$ cat config.mk
export PLATFORM = asap7
export DESIGN_NAME = sr_latch_driver
export DESIGN_NICKNAME = d
export VERILOG_FILES = /design/src/rtl/sr_latch_driver.sv
export SDC_FILE = /design/constraint.sdc
export NUM_CORES = 1
export LEC_CHECK = 0
export ABC_AREA = 1
export BUFFER_PORTS_ARGS = -buffer_cell BUFx2_ASAP7_75t_R
export CAP_MARGIN = 10
export CORE_MARGIN = 1
export CORE_UTILIZATION = 50
export CORNER = TC
export DETAILED_ROUTE_END_ITERATION = 12
export GPL_ROUTABILITY_DRIVEN = 1
export MAX_ROUTING_LAYER = M5
export PLACE_DENSITY = 0.73
export REMOVE_ABC_BUFFERS = 1
export SLEW_MARGIN = 10
export SYNTH_ARGS = -nofsm -noshare
export SYNTH_HDL_FRONTEND = slang
export SYNTH_SLANG_ARGS = --single-unit
$ cat constraint.sdc
# times in ps, capacitances in fF
create_clock -name clk -period 401 [get_ports clk]
set_clock_uncertainty 5 [all_clocks]
set_input_delay 60.15 -clock clk [delete_from_list [all_inputs] [get_ports clk]]
set_output_delay 60.15 -clock clk [all_outputs]
set_load 0.5 [all_outputs]
$ cat src/rtl/sr_latch_driver.sv
// sr_latch_driver: turns a single-level request into a timed, mutually
// exclusive S or R pulse for a cross-coupled NOR latch, then confirms the
// latch state from its Q/Qc feedback and reports done or err.
module sr_latch_driver #(
    parameter int PULSE_W = 2,
    parameter int TIMEOUT = 8,
    parameter int GAP     = 1
) (
    input  logic clk,
    input  logic rst,
    input  logic req_valid,
    input  logic req_level,
    output logic req_ready,
    output logic S,
    output logic R,
    input  logic q_fb,
    input  logic qc_fb,
    output logic done,
    output logic err,
    output logic level
);

    // One shared counter sized for the longest of the three timed phases.
    localparam int CNT_MAX_PW = (PULSE_W > TIMEOUT) ? PULSE_W : TIMEOUT;
    localparam int CNT_MAX    = (CNT_MAX_PW > GAP) ? CNT_MAX_PW : GAP;
    localparam int CNT_W      = (CNT_MAX > 1) ? $clog2(CNT_MAX) : 1;

    localparam logic [CNT_W-1:0] PULSE_LAST   = CNT_W'(PULSE_W - 1);
    localparam logic [CNT_W-1:0] TIMEOUT_LAST = CNT_W'(TIMEOUT - 1);
    localparam logic [CNT_W-1:0] GAP_LAST     = CNT_W'(GAP - 1);
    localparam logic [CNT_W-1:0] CNT_ONE      = CNT_W'(1);

    typedef enum logic [1:0] {
        ST_IDLE  = 2'd0,
        ST_PULSE = 2'd1,
        ST_WAIT  = 2'd2,
        ST_GAP   = 2'd3
    } state_t;

    state_t           state;
    logic [CNT_W-1:0] cnt;
    logic             fb_match;

    // A valid match needs complementary feedback; Q==Qc (both 0 during a
    // NOR race, or a fault) is never accepted as confirmation.
    assign fb_match = (q_fb == level) && (qc_fb == !level);

    // Request/pulse/confirm/gap sequencer; every output is a register so the
    // latch cell never sees combinational glitches on S or R.
    always_ff @(posedge clk or posedge rst) begin
        if (rst) begin
            state     <= ST_IDLE;
            cnt       <= '0;
            S         <= 1'b0;
            R         <= 1'b0;
            done      <= 1'b0;
            err       <= 1'b0;
            level     <= 1'b0;
            req_ready <= 1'b1;
        end else begin
            // done and err are single-cycle strobes.
            done <= 1'b0;
            err  <= 1'b0;
            case (state)
                ST_IDLE: begin
                    if (req_valid && req_ready) begin
                        level     <= req_level;
                        S         <= req_level;
                        R         <= !req_level;
                        cnt       <= '0;
                        req_ready <= 1'b0;
                        state     <= ST_PULSE;
                    end
                end
                ST_PULSE: begin
                    if (cnt == PULSE_LAST) begin
                        S     <= 1'b0;
                        R     <= 1'b0;
                        cnt   <= '0;
                        state <= ST_WAIT;
                    end else begin
                        cnt <= cnt + CNT_ONE;
                    end
                end
                ST_WAIT: begin
                    if (fb_match) begin
                        done  <= 1'b1;
                        cnt   <= '0;
                        state <= ST_GAP;
                    end else if (cnt == TIMEOUT_LAST) begin
                        err   <= 1'b1;
                        cnt   <= '0;
                        state <= ST_GAP;
                    end else begin
                        cnt <= cnt + CNT_ONE;
                    end
                end
                ST_GAP: begin
                    if (cnt == GAP_LAST) begin
                        cnt       <= '0;
                        req_ready <= 1'b1;
                        state     <= ST_IDLE;
                    end else begin
                        cnt <= cnt + CNT_ONE;
                    end
                end
                default: begin
                    S         <= 1'b0;
                    R         <= 1'b0;
                    cnt       <= '0;
                    req_ready <= 1'b1;
                    state     <= ST_IDLE;
                end
            endcase
        end
    end

endmodule

$ cat asap7_excerpts/config.mk
# From asap7/config.mk (excerpt)
# The design's config.mk overrides what is set with ?=.
export DONT_USE_CELLS          = *x1p*_ASAP7* *xp*_ASAP7*
export DONT_USE_CELLS          += SDF* ICG*
export PLACE_DENSITY ?= 0.60
export MIN_ROUTING_LAYER       ?= M2
export MIN_CLK_ROUTING_LAYER   ?= M4
export MAX_ROUTING_LAYER       ?= M7
$ cat asap7_excerpts/tech.lef
# From asap7/lef/asap7_tech_1x_201209.lef (excerpt)
LAYER M2
  TYPE ROUTING ;
  DIRECTION HORIZONTAL ;
  WIDTH 0.018 ;
  PITCH 0.045 0.036 ;
END M2
LAYER M3
  TYPE ROUTING ;
  DIRECTION VERTICAL ;
  PITCH 0.036 ;
  WIDTH 0.018 ;
END M3
LAYER M4
  TYPE ROUTING ;
  DIRECTION HORIZONTAL ;
  PITCH 0.048 ;
  WIDTH 0.024 ;
END M4
LAYER M5
  TYPE ROUTING ;
  DIRECTION VERTICAL ;
  PITCH 0.048 ;
  WIDTH 0.024 ;
END M5
LAYER M6
  TYPE ROUTING ;
  DIRECTION HORIZONTAL ;
  PITCH 0.064 ;
  WIDTH 0.032 ;
END M6
LAYER M7
  TYPE ROUTING ;
  DIRECTION VERTICAL ;
  PITCH 0.064 ;
  WIDTH 0.032 ;
  TYPE ROUTING ;
  DIRECTION VERTICAL ;
END M7
# From asap7/lef/asap7sc7p5t_28_R_1x_220121a.lef (excerpt)
SITE asap7sc7p5t
  CLASS CORE ;
  SIZE 0.054 BY 0.270 ;
END asap7sc7p5t
$ cat asap7_excerpts/setRC.tcl
# From asap7/setRC.tcl (excerpt)
# kohm/um and fF/um, for estimates until the routed wires are extracted.
set_layer_rc -layer M2 -resistance 4.62311E-02 -capacitance 1.84542E-01
set_layer_rc -layer M3 -resistance 3.63251E-02 -capacitance 1.53955E-01
set_layer_rc -layer M4 -resistance 2.03083E-02 -capacitance 1.89434E-01
set_layer_rc -layer M5 -resistance 1.93005E-02 -capacitance 1.71593E-01
set_layer_rc -layer M6 -resistance 1.18619E-02 -capacitance 1.76146E-01
set_layer_rc -layer M7 -resistance 1.25311E-02 -capacitance 1.47030E-01
set_wire_rc -signal -resistance 3.23151E-02 -capacitance 1.73323E-01
set_wire_rc -clock -resistance 5.13971E-02 -capacitance 1.44549E-01
$ cat asap7_excerpts/cells.lib
/* An excerpt, not the whole library; the values are those that the flow read. It holds, for a
   selection of cell families, the type with the most instances after synthesis of the first run.
   Some cells of the worst setup path after synthesis of the first run are included. Delay tables
   are given for some arcs of that path, cut to the rows and columns near its slews and loads. Units
   and nominal conditions, the same in each file, are given once. Everything else is left out. */
/* asap7/lib/NLDM/asap7sc7p5t_AO_RVT_TT_nldm_211120.lib.gz */
library (asap7sc7p5t_AO_RVT_TT_nldm_211120) {
  delay_model : table_lookup;
  capacitive_load_unit (1,ff);
  leakage_power_unit : "1pW";
  time_unit : "1ps";
  voltage_unit : "1V";
  nom_temperature : 25;
  nom_voltage : 0.7;
  operating_conditions (PVT_0P7V_25C) {
    process : 1;
    temperature : 25;
    voltage : 0.7;
  }
  lu_table_template (delay_template_7x7_x1) {
    variable_1 : input_net_transition;
    variable_2 : total_output_net_capacitance;
  }
  cell (AOI21x1_ASAP7_75t_R) {
    area : 0.11664;
    pin (Y) {
      direction : output;
      function : "(!A1 * !B) + (!A2 * !B)";
      timing () {
        related_pin : "A2";
        timing_sense : negative_unate;
        timing_type : combinational;
        cell_rise (delay_template_7x7_x1) {
          index_1 ("5, 10, 20, 40");
          index_2 ("0.36, 0.72");
          values ( \
            "8.81627, 10.2534", \
            "10.205, 11.6247", \
            "12.4691, 14.1163", \
            "15.6743, 17.6764" \
          );
        }
      }
    }
    pin (A1) {
      direction : input;
      capacitance : 1.11252;
    }
    pin (A2) {
      direction : input;
      capacitance : 0.963289;
    }
    pin (B) {
      direction : input;
      capacitance : 1.13437;
    }
  }
}
/* asap7/lib/NLDM/asap7sc7p5t_INVBUF_RVT_TT_nldm_220122.lib.gz */
library (asap7sc7p5t_INVBUF_RVT_TT_nldm_211120) {
  lu_table_template (delay_template_7x7_x1) {
    variable_1 : input_net_transition;
    variable_2 : total_output_net_capacitance;
  }
  cell (INVx1_ASAP7_75t_R) {
    area : 0.04374;
    leakage_power () {
      value : 51.1588;
    }
    pin (Y) {
      direction : output;
      function : "!A";
    }
    pin (A) {
      direction : input;
      capacitance : 0.619928;
    }
  }
  cell (INVx3_ASAP7_75t_R) {
    area : 0.0729;
    pin (Y) {
      direction : output;
      function : "!A";
      timing () {
        related_pin : "A";
        timing_sense : negative_unate;
        timing_type : combinational;
        cell_fall (delay_template_7x7_x1) {
          index_1 ("20, 40");
          index_2 ("1.44, 2.88");
          values ( \
            "8.38607, 10.9878", \
            "10.9016, 14.5221" \
          );
        }
      }
    }
    pin (A) {
      direction : input;
      capacitance : 1.76686;
    }
  }
}
/* asap7/lib/NLDM/asap7sc7p5t_SEQ_RVT_TT_nldm_220123.lib */
library (asap7sc7p5t_SEQ_RVT_TT_nldm_220123) {
  lu_table_template (delay_template_7x7) {
    variable_1 : input_net_transition;
    variable_2 : total_output_net_capacitance;
  }
  cell (DFFASRHQNx1_ASAP7_75t_R) {
    area : 0.37908;
    leakage_power () {
      value : 288.555;
    }
    pin (QN) {
      direction : output;
      function : "IQN";
      timing () {
        related_pin : "CLK";
        timing_sense : non_unate;
        timing_type : rising_edge;
        cell_fall (delay_template_7x7) {
          index_1 ("5, 10");
          index_2 ("2.88, 5.76");
          values ( \
            "67.2161, 80.6453", \
            "68.9454, 82.3745" \
          );
        }
      }
    }
    pin (CLK) {
      direction : input;
      capacitance : 0.462899;
    }
    pin (D) {
      direction : input;
      capacitance : 0.561679;
    }
    pin (RESETN) {
      direction : input;
      capacitance : 0.73979;
    }
    pin (SETN) {
      direction : input;
      capacitance : 1.07945;
    }
    ff (IQN,IQNN) {
      clear : "!SETN";
      clocked_on : "CLK";
      next_state : "!D";
      preset : "!RESETN";
    }
  }
}
/* asap7/lib/NLDM/asap7sc7p5t_SIMPLE_RVT_TT_nldm_211120.lib.gz */
library (asap7sc7p5t_SIMPLE_RVT_TT_nldm_211120) {
  lu_table_template (delay_template_7x7_x1) {
    variable_1 : input_net_transition;
    variable_2 : total_output_net_capacitance;
  }
  cell (NAND2x1_ASAP7_75t_R) {
    area : 0.08748;
    leakage_power () {
      value : 91.2355;
    }
    pin (Y) {
      direction : output;
      function : "(!A) + (!B)";
    }
    pin (A) {
      direction : input;
      capacitance : 0.990183;
    }
    pin (B) {
      direction : input;
      capacitance : 0.990331;
    }
  }
  cell (NAND2x2_ASAP7_75t_R) {
    area : 0.1458;
    pin (Y) {
      direction : output;
      function : "(!A) + (!B)";
      timing () {
        related_pin : "A";
        timing_sense : negative_unate;
        timing_type : combinational;
        cell_fall (delay_template_7x7_x1) {
          index_1 ("20, 40");
          index_2 ("1.44, 2.88, 5.76");
          values ( \
            "10.524, 13.0343, 17.5274", \
            "13.0704, 16.1821, 21.4643" \
          );
        }
      }
    }
    pin (A) {
      direction : input;
      capacitance : 1.92205;
    }
    pin (B) {
      direction : input;
      capacitance : 2.03952;
    }
  }
  cell (NOR2x1_ASAP7_75t_R) {
    area : 0.08748;
    pin (Y) {
      direction : output;
      function : "(!A * !B)";
      timing () {
        related_pin : "B";
        timing_sense : negative_unate;
        timing_type : combinational;
        cell_rise (delay_template_7x7_x1) {
          index_1 ("10, 20, 40");
          index_2 ("0.72, 1.44");
          values ( \
            "9.71345, 12.7294", \
            "12.2779, 15.8252", \
            "15.6756, 20.4139" \
          );
        }
      }
    }
    pin (A) {
      direction : input;
      capacitance : 1.00136;
    }
    pin (B) {
      direction : input;
      capacitance : 1.01718;
    }
  }
}
* Yosys cells after proc, flatten, opt, wreduce, memory -nomap -nowiden
Cells that the tools add are included.
** Storage, ports and cells
- Input port bits :: 6
- Word-level logic and storage cells :: 57
- Flip-flop bits (word level) :: 11
- Output and inout bits :: 6
** Cells by class
- Add/subtract/negate cells :: 1
- Equal/unequal tests :: 11
- Mux-type cells :: 25
- Reduce and logical (&&, ||, !) cells :: 12
** Operators by type and width (number)
- $mux W3 :: 5
- $pmux W3 S4 :: 1
- $mux W1 :: 10
- $mux W2 :: 5
- $pmux W2 S4 :: 1
- $ne A2 B2 Y1 const B :: 3
- $pmux W1 S2 :: 3
- $reduce_and A3 Y1 :: 2
- $eq A2 B2 Y1 const B :: 2
- $reduce_and A4 Y1 :: 1
- $reduce_bool A2 Y1 :: 2
- $add A3 B1 Y3 const B :: 1
- $eq A3 B1 Y1 const B :: 1
- $eq A3 B3 Y1 const B :: 1
- $logic_not A3 Y1 :: 1
- $ne A3 B3 Y1 const B :: 1
- $eq A1 B1 Y1 :: 2
- $eq A2 B1 Y1 const B :: 1
- $logic_and A1 B1 Y1 :: 2
- $logic_not A1 Y1 :: 2
- $logic_not A2 Y1 :: 1
- $reduce_and A2 Y1 :: 1

* Longest topological paths before layout
Gate-level depths: netlist of the first run.
- Depth after elaboration :: 5
- Mapped depth :: 8

* Worst setup path after synthesis of the first run
Ideal clock, no wire load.
- Kind :: register to register
- Start point :: register state[1]
- End point :: register state[1]
- Path slack :: 176.1 ps
- Buffers on the path :: 0
- Required time :: 368.8 ps
- Arrival time :: 192.7 ps
- Clock period less this slack :: 224.9 ps
- Cell stages (with the launch flop) :: 8
- Cell sequence :: DFFASRHQNx1 -> NAND2x2 -> INVx3 -> NAND2x2 -> NAND2x2 -> NOR2x1 -> NAND2x1 -> AOI21x1
** On the way
- Word-level cells in the longest chain between the ends :: 3
** RTL lines
- from (decl) :: line 40 : state_t state;
- from (signal assigned) :: line 52 : state <= ST_IDLE;
- from (signal assigned) :: line 72 : state <= ST_PULSE;
- from (signal assigned) :: line 80 : state <= ST_WAIT;
- $eq A2 B2 Y1 (tied with other cells) :: line 64 : case (state)
- $ne A3 B3 Y1 (no source line) / $ne A2 B2 Y1 (equally long branches)
- $reduce_and A4 Y1 (no source line)
Several ways; a longest one is shown, not always the timed one.
A chain may end at the register's enable or synchronous reset.

* Worst setup path in the final report of the first run
- Start point :: register state[0]
- End point :: register state[1]
Same word-level chain as after synthesis.

* Use of the excerpt's cells after synthesis of the first run
** Instances and area
- INVx1 :: number 14, area of all instances 0.612 um^2
- DFFASRHQNx1 :: number 11, area of all instances 4.170 um^2
- NAND2x1 :: number 10, area of all instances 0.875 um^2
- NOR2x1 :: number 8, area of all instances 0.700 um^2
- AOI21x1 :: number 4, area of all instances 0.467 um^2
- NAND2x2 :: number 3, area of all instances 0.437 um^2
- INVx3 :: number 1, area of all instances 0.073 um^2
- types not in the excerpt (13) :: number 27, area of all instances 2.843 um^2
- all cells :: number 78, area of all instances 10.177 um^2

* Slew, load and delay along the worst setup path after synthesis of the first run
Ideal clock, no wire load.
** Start of the path
- Kind :: register to register
- Clock arrival at the launching flip-flop :: 0.0 ps
** Arcs
- DFFASRHQNx1 :: timing arc CLK to QN, edges rise to fall, input slew 0.0 ps, load 5.36 fF, arc delay 77.0 ps
- NAND2x2 :: timing arc B to Y, edges fall to rise, input slew 53.9 ps, load 5.41 fF, arc delay 32.8 ps
- INVx3 :: timing arc A to Y, edges rise to fall, input slew 37.7 ps, load 2.04 fF, arc delay 12.1 ps
- NAND2x2 :: timing arc B to Y, edges fall to rise, input slew 13.0 ps, load 6.72 fF, arc delay 22.2 ps
- NAND2x2 :: timing arc A to Y, edges rise to fall, input slew 38.4 ps, load 2.15 fF, arc delay 14.4 ps
- NOR2x1 :: timing arc B to Y, edges fall to rise, input slew 16.3 ps, load 0.99 fF, arc delay 12.6 ps
- NAND2x1 :: timing arc B to Y, edges rise to fall, input slew 15.3 ps, load 0.96 fF, arc delay 10.1 ps
- AOI21x1 :: timing arc A2 to Y, edges fall to rise, input slew 12.0 ps, load 0.56 fF, arc delay 11.5 ps
** At the end point
- Arrival time :: 192.7 ps
- Required time :: 368.8 ps
- Path slack :: 176.1 ps

==> impl_metrics.prom, run 1 <==
# TYPE chip_impl_metric gauge
chip_impl_info{name="status",value="completed"} 1
chip_impl_info{name="tritoncts",value="done"} 1
chip_impl_metric{name="dp_hpwl",unit="µm"} 137
chip_impl_metric{name="detailroute.wirelength.m4",unit="µm"} 8
chip_impl_metric{name="synth_cell_types",unit=""} 20
chip_impl_metric{name="number_of_detailed_routing_iterations_run_before_antenna_repair",unit=""} 2
chip_impl_metric{name="critPathRequiredTime",unit="ps"} 417
chip_impl_metric{name="routed_wire_length_per_instance",unit="µm"} 1.23
chip_impl_metric{name="grt_max_degree",unit=""} 12
chip_impl_info{name="worstReg2RegEnd",value="state[1]"} 1
chip_impl_metric{name="n_fill_cell",unit=""} 116
chip_impl_metric{name="grt_pass1_wl",unit="µm"} 288
chip_impl_metric{name="setup-violations-final",unit=""} 0
chip_impl_metric{name="drcViolationCount",unit=""} 0
chip_impl_metric{name="io_buffer_count",unit=""} 11
chip_impl_metric{name="detailroute.via_count",unit=""} 691
chip_impl_metric{name="power.ir.vdd_worst",unit="µV"} 4030
chip_impl_metric{name="max-cap-violations",unit=""} 0
chip_impl_metric{name="cts_htree_levels",unit=""} 1
chip_impl_metric{name="synth_xor_area_frac",unit=""} 0
chip_impl_metric{name="sequential_cell_area",unit="µm²"} 4.17
chip_impl_metric{name="setup_total_negative_slack",unit="ps"} 0
chip_impl_metric{name="finalNetCount",unit=""} 109
chip_impl_metric{name="clkLatencyLatePin",unit="ps"} 40
chip_impl_metric{name="cp.arrival",unit="ps"} 266
chip_impl_metric{name="synth_sequential_area_ratio",unit=""} 0.410
chip_impl_metric{name="cts_setup_buffers",unit=""} 0
chip_impl_metric{name="achievable-frequency",unit="GHz"} 4.01
chip_impl_metric{name="ys.warnings.count",unit=""} 1
chip_impl_metric{name="synth-adder-area-share",unit=""} 0
chip_impl_metric{name="rows",unit=""} 16
chip_impl_metric{name="cp_max_fo",unit=""} 7
chip_impl_metric{name="period_share",unit=""} 0.623
chip_impl_metric{name="synth-compound-area-share",unit=""} 0.226
chip_impl_info{name="root_buf_cell",value="BUFx2_ASAP7_75t_R"} 1
chip_impl_metric{name="ff2ff_path_depth",unit=""} 7
chip_impl_metric{name="ys_seq_elements",unit=""} 11
chip_impl_info{name="synth_comb_area_leader",value="simple AND/OR/NAND/NOR gates"} 1
chip_impl_metric{name="final_layout_size_suffix_gt1_frac",unit=""} 0.275
chip_impl_info{name="hold_class",value="input port to async pin"} 1
chip_impl_metric{name="fp.dieW",unit="µm"} 6.51
chip_impl_metric{name="post_synth_inst_count",unit=""} 78
chip_impl_metric{name="track_usage",unit=""} 0.0713
chip_impl_metric{name="floorplan.die.height",unit="µm"} 6.51
chip_impl_metric{name="p_per_area",unit="nW/µm²"} 17000
chip_impl_info{name="worst_setup_path_end_kind",value="register"} 1
chip_impl_metric{name="io_count",unit=""} 12
chip_impl_metric{name="max_slew_margin",unit=""} 0.704
chip_impl_metric{name="routed_wirelength",unit="µm"} 165
chip_impl_metric{name="synth_area_per_cell",unit="µm²"} 0.130
chip_impl_metric{name="routedLengthm2",unit="µm"} 66
chip_impl_metric{name="core-area",unit="µm²"} 19.4
chip_impl_metric{name="final_period_minus_worst_setup_slack",unit="ps"} 250
chip_impl_metric{name="routed_via_density",unit=""} 5.16
chip_impl_metric{name="worst_slew_pin_slew",unit="ps"} 94.7
chip_impl_metric{name="holdBufCountCts",unit=""} 0
chip_impl_metric{name="grt_overflow_total",unit=""} 0
chip_impl_info{name="grt_setup_unrepaired",value="false"} 1
chip_impl_metric{name="timing_max_transition_violations_final",unit=""} 0
chip_impl_metric{name="syn_to_final_growth",unit="%"} 22.8
chip_impl_metric{name="cts.reportedPaths.clkPinSlew",unit="ps"} 20
chip_impl_metric{name="grt_pass1_vias",unit=""} 667
chip_impl_info{name="mostFrequentLayoutCells",value="BUFx2_ASAP7_75t_R, INVx1_ASAP7_75t_R, DFFASRHQNx1_ASAP7_75t_R, TIEHIx1_ASAP7_75t_R, NAND2x1_ASAP7_75t_R"} 1
chip_impl_metric{name="start_util",unit=""} 0.526
chip_impl_metric{name="clock_tree.buffer_depth",unit=""} 2
chip_impl_metric{name="multi_input_comb_area",unit="µm²"} 4.96
chip_impl_metric{name="drt_first_iter_violations",unit=""} 7
chip_impl_metric{name="finalHoldViolations",unit=""} 0
chip_impl_metric{name="syn_area",unit="µm²"} 10.2
chip_impl_metric{name="routabilityCongestion",unit=""} 0.472
chip_impl_metric{name="synthSimpleGateAreaFrac",unit=""} 0.261
chip_impl_metric{name="antenna_violating_nets_post_route",unit=""} 0
chip_impl_info{name="setup.worst_path.start_class",value="register"} 1
chip_impl_metric{name="num_antenna_cells",unit=""} 0
chip_impl_metric{name="cts_buffers",unit=""} 3
chip_impl_metric{name="clock_sink_count",unit=""} 11
chip_impl_metric{name="cellLeakagePower",unit="nW"} 7.40
chip_impl_info{name="crit-reg2reg-launch",value="state[0]"} 1
chip_impl_metric{name="ctsResizeCount",unit=""} 0
chip_impl_metric{name="die_area",unit="µm²"} 42.4
chip_impl_metric{name="finalCoreUtilization",unit=""} 0.645
chip_impl_metric{name="wl_m3",unit="µm"} 82
chip_impl_info{name="criticalPathCategory",value="register to register"} 1
chip_impl_metric{name="slack_of_the_worst_reg_to_reg_path",unit="ps"} 151
chip_impl_info{name="layout_commonest_cell",value="BUFx2_ASAP7_75t_R"} 1
==> area by class of cell <==
type	instances	share of cell area
Clock buffer	4	0.0233
Inverter	18	0.0688
Multi-Input combinational cell	47	0.397
Sequential cell	11	0.334
Tap cell	32	0.0747
Tie cell	11	0.0385
Timing Repair Buffer	11	0.0642
==> synth_stat cells (all sizes together) <==
cell | count | area (µm²)
NOR2 | 8 | 0.700
AND4 | 2 | 0.204
AO21 | 1 | 0.0875
AO31 | 1 | 0.233
AOI22 | 1 | 0.146
INV | 18 | 0.860
AOI21 | 4 | 0.467
AND3 | 1 | 0.0875
AO22 | 1 | 0.131
OAI21 | 8 | 0.933
OA21 | 3 | 0.306
NAND2 | 13 | 1.31
OR3 | 2 | 0.175
DFFASRHQN | 11 | 4.17
TIEHI | 1 | 0.0437
AND2 | 2 | 0.175
BUF | 1 | 0.146
==> metal layers <==
metal,track usage,share of wire
M2,0.119,0.40
M3,0.109,0.50
M4,0.0100,0.048
M5,0.0307,0.048
M6,-,0
M7,-,0
==> registers in the layout, summed over array words and instances, names as in the netlist <==
name and cells:
cnt 3, state 2, R 1, S 1, done 1, err 1
level 1, req_ready 1
==> report_power, final <==
group	leakage [nW]	internal (mW)	total, mW	switching (mW)
registers	1.84	0.0509	0.0700	0.0191
logic	5.29	0.0496	0.122	0.0722
clock network	0.273	0.0101	0.0205	0.0104
total	7.40	0.111	0.212	0.102
==> per-stage QoR <==
stage	power, mW	setup WS, ps	instance area (µm²)	hold WS (ps)	cells
2_1_floorplan	0.174	164	10.5	57.3	87
3_3_place_gp	0.190	156	12.2	65.3	130
3_5_place_dp	0.193	149	12.2	66.0	130
4_1_cts	0.213	152	12.5	33.4	134
5_1_grt	0.222	143	12.5	33.6	134
6_report	0.212	151	12.5	32.5	134
==> how the worst max path moves through the flow <==
| stage | from | end | slack, ps | cells after the start |
|---|---|---|---|---|
| floorplan | state[0] | state[1] | 164 | 7 |
| global placement | state[0] | state[1] | 156 | 7 |
| detailed placement | state[0] | state[1] | 149 | 7 |
| CTS | state[0] | state[1] | 152 | 7 |
| global route | state[0] | state[1] | 143 | 7 |
| finish | state[0] | state[1] | 151 | 7 |
==> critical path, cell delays in order, from the launching register on <==
cell	delay (ps)
DFFASRHQNx1_ASAP7_75t_R	92
NAND2x2_ASAP7_75t_R	42
INVx3_ASAP7_75t_R	13
NAND2x2_ASAP7_75t_R	24
NAND2x2_ASAP7_75t_R	16
NOR2x1_ASAP7_75t_R	14
NAND2x1_ASAP7_75t_R	11
AOI21x1_ASAP7_75t_R	12
==> kinds of logic (layout without fill, tap and decap cells) <==
family / Yosys count / in the layout
simple gates: 28 / 28
compound gates: 19 / 19
buf+inv: 19 / 33
flops: 11 / 11
other cells: 1 / 11
Power figures use the tool's default switching activity.
==> inputs of run 2 (changes only) <==
--- a/config.mk
+++ b/config.mk
@@ -5,7 +5,7 @@
 export SDC_FILE = /design/constraint.sdc
 export NUM_CORES = 1
 export LEC_CHECK = 0
-export ABC_AREA = 1
+export ABC_AREA = 0
 export BUFFER_PORTS_ARGS = -buffer_cell BUFx2_ASAP7_75t_R
 export CAP_MARGIN = 10
 export CORE_MARGIN = 1
==> constraint.sdc (replaced) <==
# times in ps, capacitances in fF
create_clock -name clk -period 260 [get_ports clk]
set_clock_uncertainty 5 [all_clocks]
set_input_delay 39 -clock clk [delete_from_list [all_inputs] [get_ports clk]]
set_output_delay 39 -clock clk [all_outputs]
set_load 0.5 [all_outputs]
==> impl_metrics.prom, run 2 <==
# TYPE chip_impl_metric gauge
chip_impl_metric{name="max-cap-violations",unit=""} 0
chip_impl_info{name="yosysTopAreaCell",value="DFFASRHQNx1_ASAP7_75t_R"} 1
chip_impl_info{name="status",value="completed"} 1
chip_impl_metric{name="synth_sequential_area_ratio",unit=""} 0.446
chip_impl_metric{name="ys_seq_elements",unit=""} 11
chip_impl_metric{name="antenna_violating_nets_post_route",unit=""} 0
chip_impl_info{name="worst_setup_path_end_kind",value="register"} 1
chip_impl_metric{name="dp_hpwl",unit="µm"} 128
chip_impl_info{name="root_buf_cell",value="BUFx2_ASAP7_75t_R"} 1
chip_impl_metric{name="grt_pass1_vias",unit=""} 634
chip_impl_info{name="yosys-top-cells-area",value="DFFASRHQNx1_ASAP7_75t_R, INVx1_ASAP7_75t_R, AO32x1_ASAP7_75t_R"} 1
chip_impl_metric{name="drt_first_iter_violations",unit=""} 8
chip_impl_info{name="largest_registers",value="cnt: 3 flops, state: 2 flops"} 1
chip_impl_metric{name="io_count",unit=""} 12
chip_impl_metric{name="ys.warnings.count",unit=""} 1
chip_impl_info{name="hold_start",value="req_level"} 1
chip_impl_info{name="top_cell_family_by_delay_on_the_critical_path",value="flip-flops"} 1
chip_impl_info{name="mostFrequentLayoutCells",value="BUFx2_ASAP7_75t_R, INVx1_ASAP7_75t_R, DFFASRHQNx1_ASAP7_75t_R, TIEHIx1_ASAP7_75t_R, OR3x1_ASAP7_75t_R"} 1
chip_impl_info{name="criticalPathCategory",value="register to register"} 1
chip_impl_info{name="grt_setup_unrepaired",value="false"} 1
chip_impl_metric{name="syn_to_final_growth",unit="%"} 23.2
chip_impl_metric{name="critPathRequiredTime",unit="ps"} 294
chip_impl_info{name="hold_class",value="input port to register"} 1
chip_impl_metric{name="min_delay_path_depth",unit=""} 2
chip_impl_metric{name="grt_pass1_wl",unit="µm"} 271
chip_impl_metric{name="timing_max_transition_violations_final",unit=""} 0
chip_impl_metric{name="detailed_place.area",unit="µm²"} 11.2
chip_impl_metric{name="largest_reg_flops",unit=""} 3
chip_impl_metric{name="achievable-frequency",unit="GHz"} 4.25
chip_impl_metric{name="synth_area_per_cell",unit="µm²"} 0.137
chip_impl_metric{name="grt_max_degree",unit=""} 12
chip_impl_metric{name="final_layout_size_suffix_gt1_frac",unit=""} 0.297
chip_impl_metric{name="netlist.area_leader.share",unit=""} 0.446
chip_impl_metric{name="routed_wire_length_per_instance",unit="µm"} 1.36
chip_impl_metric{name="cts.reportedPaths.clkPinSlew",unit="ps"} 22
chip_impl_metric{name="grt_overflow_total",unit=""} 0
chip_impl_metric{name="routed_via_density",unit=""} 5.88
chip_impl_info{name="worstReg2RegEnd",value="cnt[0]"} 1
chip_impl_metric{name="die_area",unit="µm²"} 40.0
chip_impl_metric{name="worst_hold_slack",unit="ps"} 3.46
chip_impl_metric{name="floorplan.die.height",unit="µm"} 6.32
chip_impl_info{name="synth_common_cells",value="INVx1_ASAP7_75t_R, DFFASRHQNx1_ASAP7_75t_R, OR3x1_ASAP7_75t_R"} 1
chip_impl_info{name="holdPathEnd",value="R"} 1
chip_impl_metric{name="setup_total_negative_slack",unit="ps"} 0
chip_impl_info{name="setup.worst_path.start_class",value="register"} 1
chip_impl_metric{name="number_of_detailed_routing_iterations_run_before_antenna_repair",unit=""} 3
chip_impl_metric{name="setup-violations-final",unit=""} 0
chip_impl_info{name="cp_cell_sequence",value="INVx3, OR5x1, AO32x1, AO21x2"} 1
chip_impl_metric{name="dpl_worst_slack",unit="ps"} 28.1
chip_impl_metric{name="ff2ff_path_depth",unit=""} 4
chip_impl_metric{name="clock_tree.buffer_depth",unit=""} 2
chip_impl_metric{name="critPathMaxStageDelay",unit="ps"} 91
chip_impl_metric{name="ctsResizeCount",unit=""} 0
chip_impl_metric{name="fp.dieW",unit="µm"} 6.32
chip_impl_metric{name="period_share",unit=""} 0.906
chip_impl_metric{name="clkLatencyLatePin",unit="ps"} 41
chip_impl_metric{name="syn_area",unit="µm²"} 9.35
chip_impl_metric{name="cts_setup_buffers",unit=""} 0
chip_impl_metric{name="finalHoldViolations",unit=""} 0
chip_impl_metric{name="async_flop_share",unit=""} 1.00
chip_impl_metric{name="final_period_minus_worst_setup_slack",unit="ps"} 235
chip_impl_metric{name="non_filler_cells_in_the_finished_layout",unit=""} 121
chip_impl_info{name="crit-reg2reg-launch",value="cnt[0]"} 1
chip_impl_metric{name="track_usage",unit=""} 0.0690
chip_impl_info{name="tritoncts",value="done"} 1
chip_impl_metric{name="num_antenna_cells",unit=""} 0
chip_impl_info{name="synth_most_common_cell",value="INVx1_ASAP7_75t_R"} 1
chip_impl_metric{name="finalCoreUtilization",unit=""} 0.667
chip_impl_metric{name="worst_slew_pin_slew",unit="ps"} 95.8
chip_impl_info{name="registers.top_by_ff_count",value="cnt"} 1
chip_impl_metric{name="p_per_area",unit="nW/µm²"} 24100
chip_impl_metric{name="path_buf_inv",unit=""} 1
chip_impl_info{name="layout_commonest_cell",value="BUFx2_ASAP7_75t_R"} 1
chip_impl_metric{name="detailroute.via_count",unit=""} 711
chip_impl_metric{name="post_synth_inst_count",unit=""} 68
chip_impl_metric{name="cts_buffers",unit=""} 3
chip_impl_metric{name="max_slew_margin",unit=""} 0.701
chip_impl_metric{name="core-area",unit="µm²"} 17.3
chip_impl_metric{name="io_buffer_count",unit=""} 11
chip_impl_metric{name="clock_sink_count",unit=""} 11
chip_impl_metric{name="slack_of_the_worst_reg_to_reg_path",unit="ps"} 25
chip_impl_metric{name="synth_cell_types",unit=""} 25
chip_impl_metric{name="finalNetCount",unit=""} 98
chip_impl_metric{name="layout.cell_area.non_filler",unit="µm²"} 11.5
chip_impl_metric{name="timing.final.ws_setup",unit="ps"} 24.5
chip_impl_metric{name="holdBufCountCts",unit=""} 0
chip_impl_metric{name="post-layout-total-power",unit="mW"} 0.277
chip_impl_metric{name="cts_htree_levels",unit=""} 1
chip_impl_metric{name="routabilityCongestion",unit=""} 0.556
chip_impl_info{name="synthFlopType",value="DFFASRHQNx1_ASAP7_75t_R"} 1
chip_impl_metric{name="start_util",unit=""} 0.541
chip_impl_metric{name="cp.arrival",unit="ps"} 269
chip_impl_metric{name="cellLeakagePower",unit="nW"} 6.82
chip_impl_metric{name="rows",unit=""} 15
chip_impl_metric{name="drcViolationCount",unit=""} 0
chip_impl_info{name="cp_slowest_cell",value="DFFASRHQNx1_ASAP7_75t_R"} 1
chip_impl_metric{name="routed_wirelength",unit="µm"} 164
chip_impl_metric{name="place.detailed.instances",unit=""} 117
chip_impl_metric{name="cp_max_fo",unit=""} 7
chip_impl_metric{name="power.ir.vdd_worst",unit="µV"} 5130
==> run 2: cell types whose count changed in the layout (fill, tap and decap cells not counted), moves of 3 or more <==
cell	before	now
NOR2x1_ASAP7_75t_R	8	3
OAI21x1_ASAP7_75t_R	8	3
NAND2x1_ASAP7_75t_R	10	3
OR3x1_ASAP7_75t_R	2	5
NAND2x2_ASAP7_75t_R	3	0
AO32x1_ASAP7_75t_R	0	4
==> run 2: cell type report <==
| cell class | count | area, µm² |
|---|---|---|
| Tap cell | 30 | 0.875 |
| Timing Repair Buffer | 11 | 0.802 |
| Sequential cell | 11 | 4.17 |
| Inverter | 15 | 0.700 |
| Fill cell | 107 | 5.76 |
| Tie cell | 11 | 0.481 |
| Clock buffer | 4 | 0.292 |
| Multi-Input combinational cell | 39 | 4.20 |
==> run 2: per-layer routing <==
| metal | part of all wire | up-vias | routed length, µm | GRT usage |
|---|---|---|---|---|
| M7 | 0 | - | 0 | - |
| M6 | 0 | 0 | 0 | - |
| M5 | 0.037 | 0 | 6 | 0.0242 |
| M4 | 0.12 | 10 | 19 | 0.0206 |
| M3 | 0.49 | 53 | 80 | 0.104 |
| M2 | 0.35 | 384 | 57 | 0.111 |
| M1 | - | 264 | - | - |
==> run 2: how the worst max path moves through the flow <==
stage	start	slack [ps]	to	depth (start not counted)
after floorplan	cnt[0]	41	cnt[0]	4
after global placement	cnt[0]	27	cnt[0]	4
after global routing	cnt[0]	22	cnt[0]	4
after detailed placement	cnt[0]	28	cnt[0]	4
after CTS	cnt[0]	27	cnt[0]	4
final	cnt[0]	25	cnt[0]	4
==> run 2: cells by family after synthesis <==
group | synth area share
flip-flops | 0.446
AND/OR/NAND/NOR | 0.198
AO/OA/AOI/OAI | 0.217
buffers and inverters | 0.0998
XOR/XNOR | 0.0343
other | 0.00468
==> run 2: power by group <==
part	leakage, nW	total (mW)	internal, mW	switching (mW)
sequential	1.84	0.105	0.0748	0.0306
combinational	4.72	0.139	0.0736	0.0656
clock	0.273	0.0325	0.0156	0.0169
total	6.82	0.277	0.164	0.113
==> inputs of run 3 (changes only) <==
--- a/config.mk
+++ b/config.mk
@@ -9,12 +9,13 @@
 export BUFFER_PORTS_ARGS = -buffer_cell BUFx2_ASAP7_75t_R
 export CAP_MARGIN = 10
 export CORE_MARGIN = 1
-export CORE_UTILIZATION = 50
+export CORE_UTILIZATION = 49
 export CORNER = TC
 export DETAILED_ROUTE_END_ITERATION = 12
 export GPL_ROUTABILITY_DRIVEN = 1
+export HOLD_SLACK_MARGIN = 3.0
 export MAX_ROUTING_LAYER = M5
-export PLACE_DENSITY = 0.73
+export PLACE_DENSITY = 0.75
 export REMOVE_ABC_BUFFERS = 1
 export SLEW_MARGIN = 10
 export SYNTH_ARGS = -nofsm -noshare
==> constraint.sdc (replaced) <==
# times in ps, capacitances in fF
create_clock -name clk -period 205 [get_ports clk]
set_clock_uncertainty 5 [all_clocks]
set_input_delay 10.25 -clock clk [delete_from_list [all_inputs] [get_ports clk]]
set_output_delay 10.25 -clock clk [all_outputs]
set_load 0.5 [all_outputs]
==> impl_metrics.prom, run 3 (synthesis gave the netlist of run 2 again) <==
# TYPE chip_impl_metric gauge
chip_impl_metric{name="rows",unit=""} 15
chip_impl_info{name="registers.top_by_ff_count",value="cnt"} 1
chip_impl_metric{name="n_fill_cell",unit=""} 92
chip_impl_metric{name="core-area",unit="µm²"} 17.5
chip_impl_metric{name="achievable-frequency",unit="GHz"} 4.74
chip_impl_metric{name="ff2ff_path_depth",unit=""} 4
chip_impl_info{name="mostFrequentLayoutCells",value="BUFx2_ASAP7_75t_R, INVx1_ASAP7_75t_R, DFFASRHQNx1_ASAP7_75t_R, TIEHIx1_ASAP7_75t_R, BUFx3_ASAP7_75t_R"} 1
chip_impl_metric{name="cts_htree_levels",unit=""} 1
chip_impl_metric{name="worst_slew_pin_slew",unit="ps"} 97.3
chip_impl_metric{name="antenna_violating_nets_post_route",unit=""} 0
chip_impl_metric{name="track_usage",unit=""} 0.0764
chip_impl_metric{name="place.detailed.instances",unit=""} 127
chip_impl_metric{name="min_delay_path_depth",unit=""} 3
chip_impl_metric{name="drt_first_iter_violations",unit=""} 26
chip_impl_metric{name="power.ir.vdd_worst",unit="µV"} 9030
chip_impl_metric{name="timing.final.ws_setup",unit="ps"} -6.06
chip_impl_metric{name="setup_total_negative_slack",unit="ps"} -19.8
chip_impl_metric{name="grt_pass1_wl",unit="µm"} 295
chip_impl_metric{name="routed_wirelength",unit="µm"} 173
chip_impl_info{name="criticalPathCategory",value="register to register"} 1
chip_impl_metric{name="cts_buffers",unit=""} 3
chip_impl_metric{name="detailroute.wirelength.m4",unit="µm"} 16
chip_impl_info{name="worst_setup_path_end_kind",value="register"} 1
chip_impl_metric{name="finalHoldViolations",unit=""} 0
chip_impl_metric{name="final_layout_size_suffix_gt1_frac",unit=""} 0.407
chip_impl_metric{name="cts.reportedPaths.clkPinSlew",unit="ps"} 24
chip_impl_metric{name="dpl_worst_slack",unit="ps"} -3.51
chip_impl_metric{name="critPathRequiredTime",unit="ps"} 223
chip_impl_info{name="worstReg2RegEnd",value="cnt[1]"} 1
chip_impl_metric{name="syn_to_final_growth",unit="%"} 39.6
chip_impl_metric{name="worst_hold_slack",unit="ps"} 11.7
chip_impl_metric{name="period_share",unit=""} 1.03
chip_impl_metric{name="io_buffer_count",unit=""} 11
chip_impl_metric{name="grt_overflow_total",unit=""} 0
chip_impl_info{name="status",value="complete, but fails checks"} 1
chip_impl_info{name="hold_start",value="q_fb"} 1
chip_impl_info{name="root_buf_cell",value="BUFx2_ASAP7_75t_R"} 1
chip_impl_info{name="hold_class",value="input port to register"} 1
chip_impl_metric{name="cp_max_fo",unit=""} 7
chip_impl_metric{name="routabilityCongestion",unit=""} 0.531
chip_impl_metric{name="non_filler_cells_in_the_finished_layout",unit=""} 138
chip_impl_info{name="crit-reg2reg-launch",value="state[1]"} 1
chip_impl_info{name="grt_setup_unrepaired",value="true"} 1
chip_impl_metric{name="grt_pass1_vias",unit=""} 698
chip_impl_metric{name="p_per_area",unit="nW/µm²"} 31500
chip_impl_metric{name="wl_m3",unit="µm"} 82
chip_impl_metric{name="number_of_detailed_routing_iterations_run_before_antenna_repair",unit=""} 2
chip_impl_metric{name="clkLatencyLatePin",unit="ps"} 42
chip_impl_info{name="tritoncts",value="done"} 1
chip_impl_metric{name="fp.dieW",unit="µm"} 6.37
chip_impl_metric{name="setup-violations-final",unit=""} 6
chip_impl_metric{name="cellLeakagePower",unit="nW"} 8.94
chip_impl_metric{name="max_slew_margin",unit=""} 0.696
chip_impl_metric{name="largest_reg_flops",unit=""} 3
chip_impl_metric{name="slack_of_the_worst_reg_to_reg_path",unit="ps"} -6
chip_impl_info{name="setup.worst_path.start_class",value="register"} 1
chip_impl_metric{name="clock_sink_count",unit=""} 11
chip_impl_metric{name="grt_max_degree",unit=""} 12
chip_impl_metric{name="clock_tree.buffer_depth",unit=""} 2
chip_impl_metric{name="floorplan.die.height",unit="µm"} 6.37
chip_impl_metric{name="routedLengthm2",unit="µm"} 65
chip_impl_metric{name="detailroute.via_count",unit=""} 752
chip_impl_metric{name="ctsResizeCount",unit=""} 0
chip_impl_metric{name="finalNetCount",unit=""} 115
chip_impl_metric{name="max-cap-violations",unit=""} 0
chip_impl_metric{name="drcViolationCount",unit=""} 0
chip_impl_metric{name="layout.cell_area.non_filler",unit="µm²"} 13.0
chip_impl_metric{name="routed_wire_length_per_instance",unit="µm"} 1.25
chip_impl_metric{name="io_count",unit=""} 12
chip_impl_metric{name="dp_hpwl",unit="µm"} 136
chip_impl_metric{name="timing_max_transition_violations_final",unit=""} 0
chip_impl_metric{name="final_period_minus_worst_setup_slack",unit="ps"} 211
chip_impl_metric{name="routed_via_density",unit=""} 5.45
chip_impl_info{name="largest_registers",value="cnt: 3 flops, state: 2 flops"} 1
chip_impl_info{name="failed_checks",value="negative setup slack"} 1
chip_impl_info{name="layout_commonest_cell",value="BUFx2_ASAP7_75t_R"} 1
chip_impl_info{name="holdPathEnd",value="done"} 1
chip_impl_metric{name="num_antenna_cells",unit=""} 0
chip_impl_metric{name="detailed_place.area",unit="µm²"} 12.1
chip_impl_metric{name="cp.arrival",unit="ps"} 229
chip_impl_metric{name="start_util",unit=""} 0.534
chip_impl_metric{name="die_area",unit="µm²"} 40.5
run 3: stage by stage:
stage                      util  total power [mW]
final                     0.746             0.411
after floorplan               -             0.279
after detailed placement  0.692             0.347
after CTS                 0.741             0.407
after global placement    0.692             0.346
after global routing      0.746             0.425
run 3: final cells by class:
| type | count | area (µm²) | area share |
|---|---|---|---|
| clock buffer | 4 | 0.423 | 0.0324 |
| inverter | 15 | 0.700 | 0.0536 |
| tap | 30 | 0.875 | 0.0670 |
| timing repair buffer | 28 | 2.20 | 0.169 |
| tie | 11 | 0.481 | 0.0369 |
| multi-input combinational | 39 | 4.20 | 0.322 |
| sequential | 11 | 4.17 | 0.320 |
run 3: worst max path at each step:
stage	start	endpoint	slack, ps	cells after the start
3_5_place_dp	state[1]	level	-4	4
4_1_cts	state[1]	cnt[1]	-4	4
5_1_grt	cnt[2]	cnt[0]	-11	4
3_3_place_gp	cnt[2]	cnt[0]	-2	4
2_1_floorplan	cnt[0]	cnt[0]	-14	4
6_report	state[1]	cnt[1]	-6	4
run 3: critical path: stages (launching register included):
cell and delay (ps):
DFFASRHQNx1_ASAP7_75t_R 85, NAND2x1_ASAP7_75t_R 33, BUFx3_ASAP7_75t_R 25, OA21x2_ASAP7_75t_R 20
AO32x1_ASAP7_75t_R 24
run 3: timing repair:
| action | CTS | global route |
|---|---|---|
| endpoints found under the setup margin | 4 | 9 |
| pin swaps | 3 | 2 |
| hold endpoints to repair | 16 | 0 |
| hold buffers | 6 | 0 |
| setup buffers | 0 | 1 |
run 3: report_power, final:
part / leakage (nW) / total, mW / internal (mW) / switching, mW
logic: 6.59 / 0.226 / 0.128 / 0.0987
registers: 1.84 / 0.127 / 0.0947 / 0.0318
clock network: 0.512 / 0.0582 / 0.0353 / 0.0229
total: 8.94 / 0.411 / 0.258 / 0.153
run 3: per-layer routing:
| metal | part of all wire | up-vias | global-route usage |
|---|---|---|---|
| M2 | 0.38 | 397 | 0.131 |
| M1 | - | 298 | - |
| M4 | 0.092 | 12 | 0.0214 |
| M3 | 0.47 | 45 | 0.106 |
| M6 | 0 | 0 | - |
| M7 | 0 | - | - |
| M5 | 0.040 | 0 | 0.0323 |
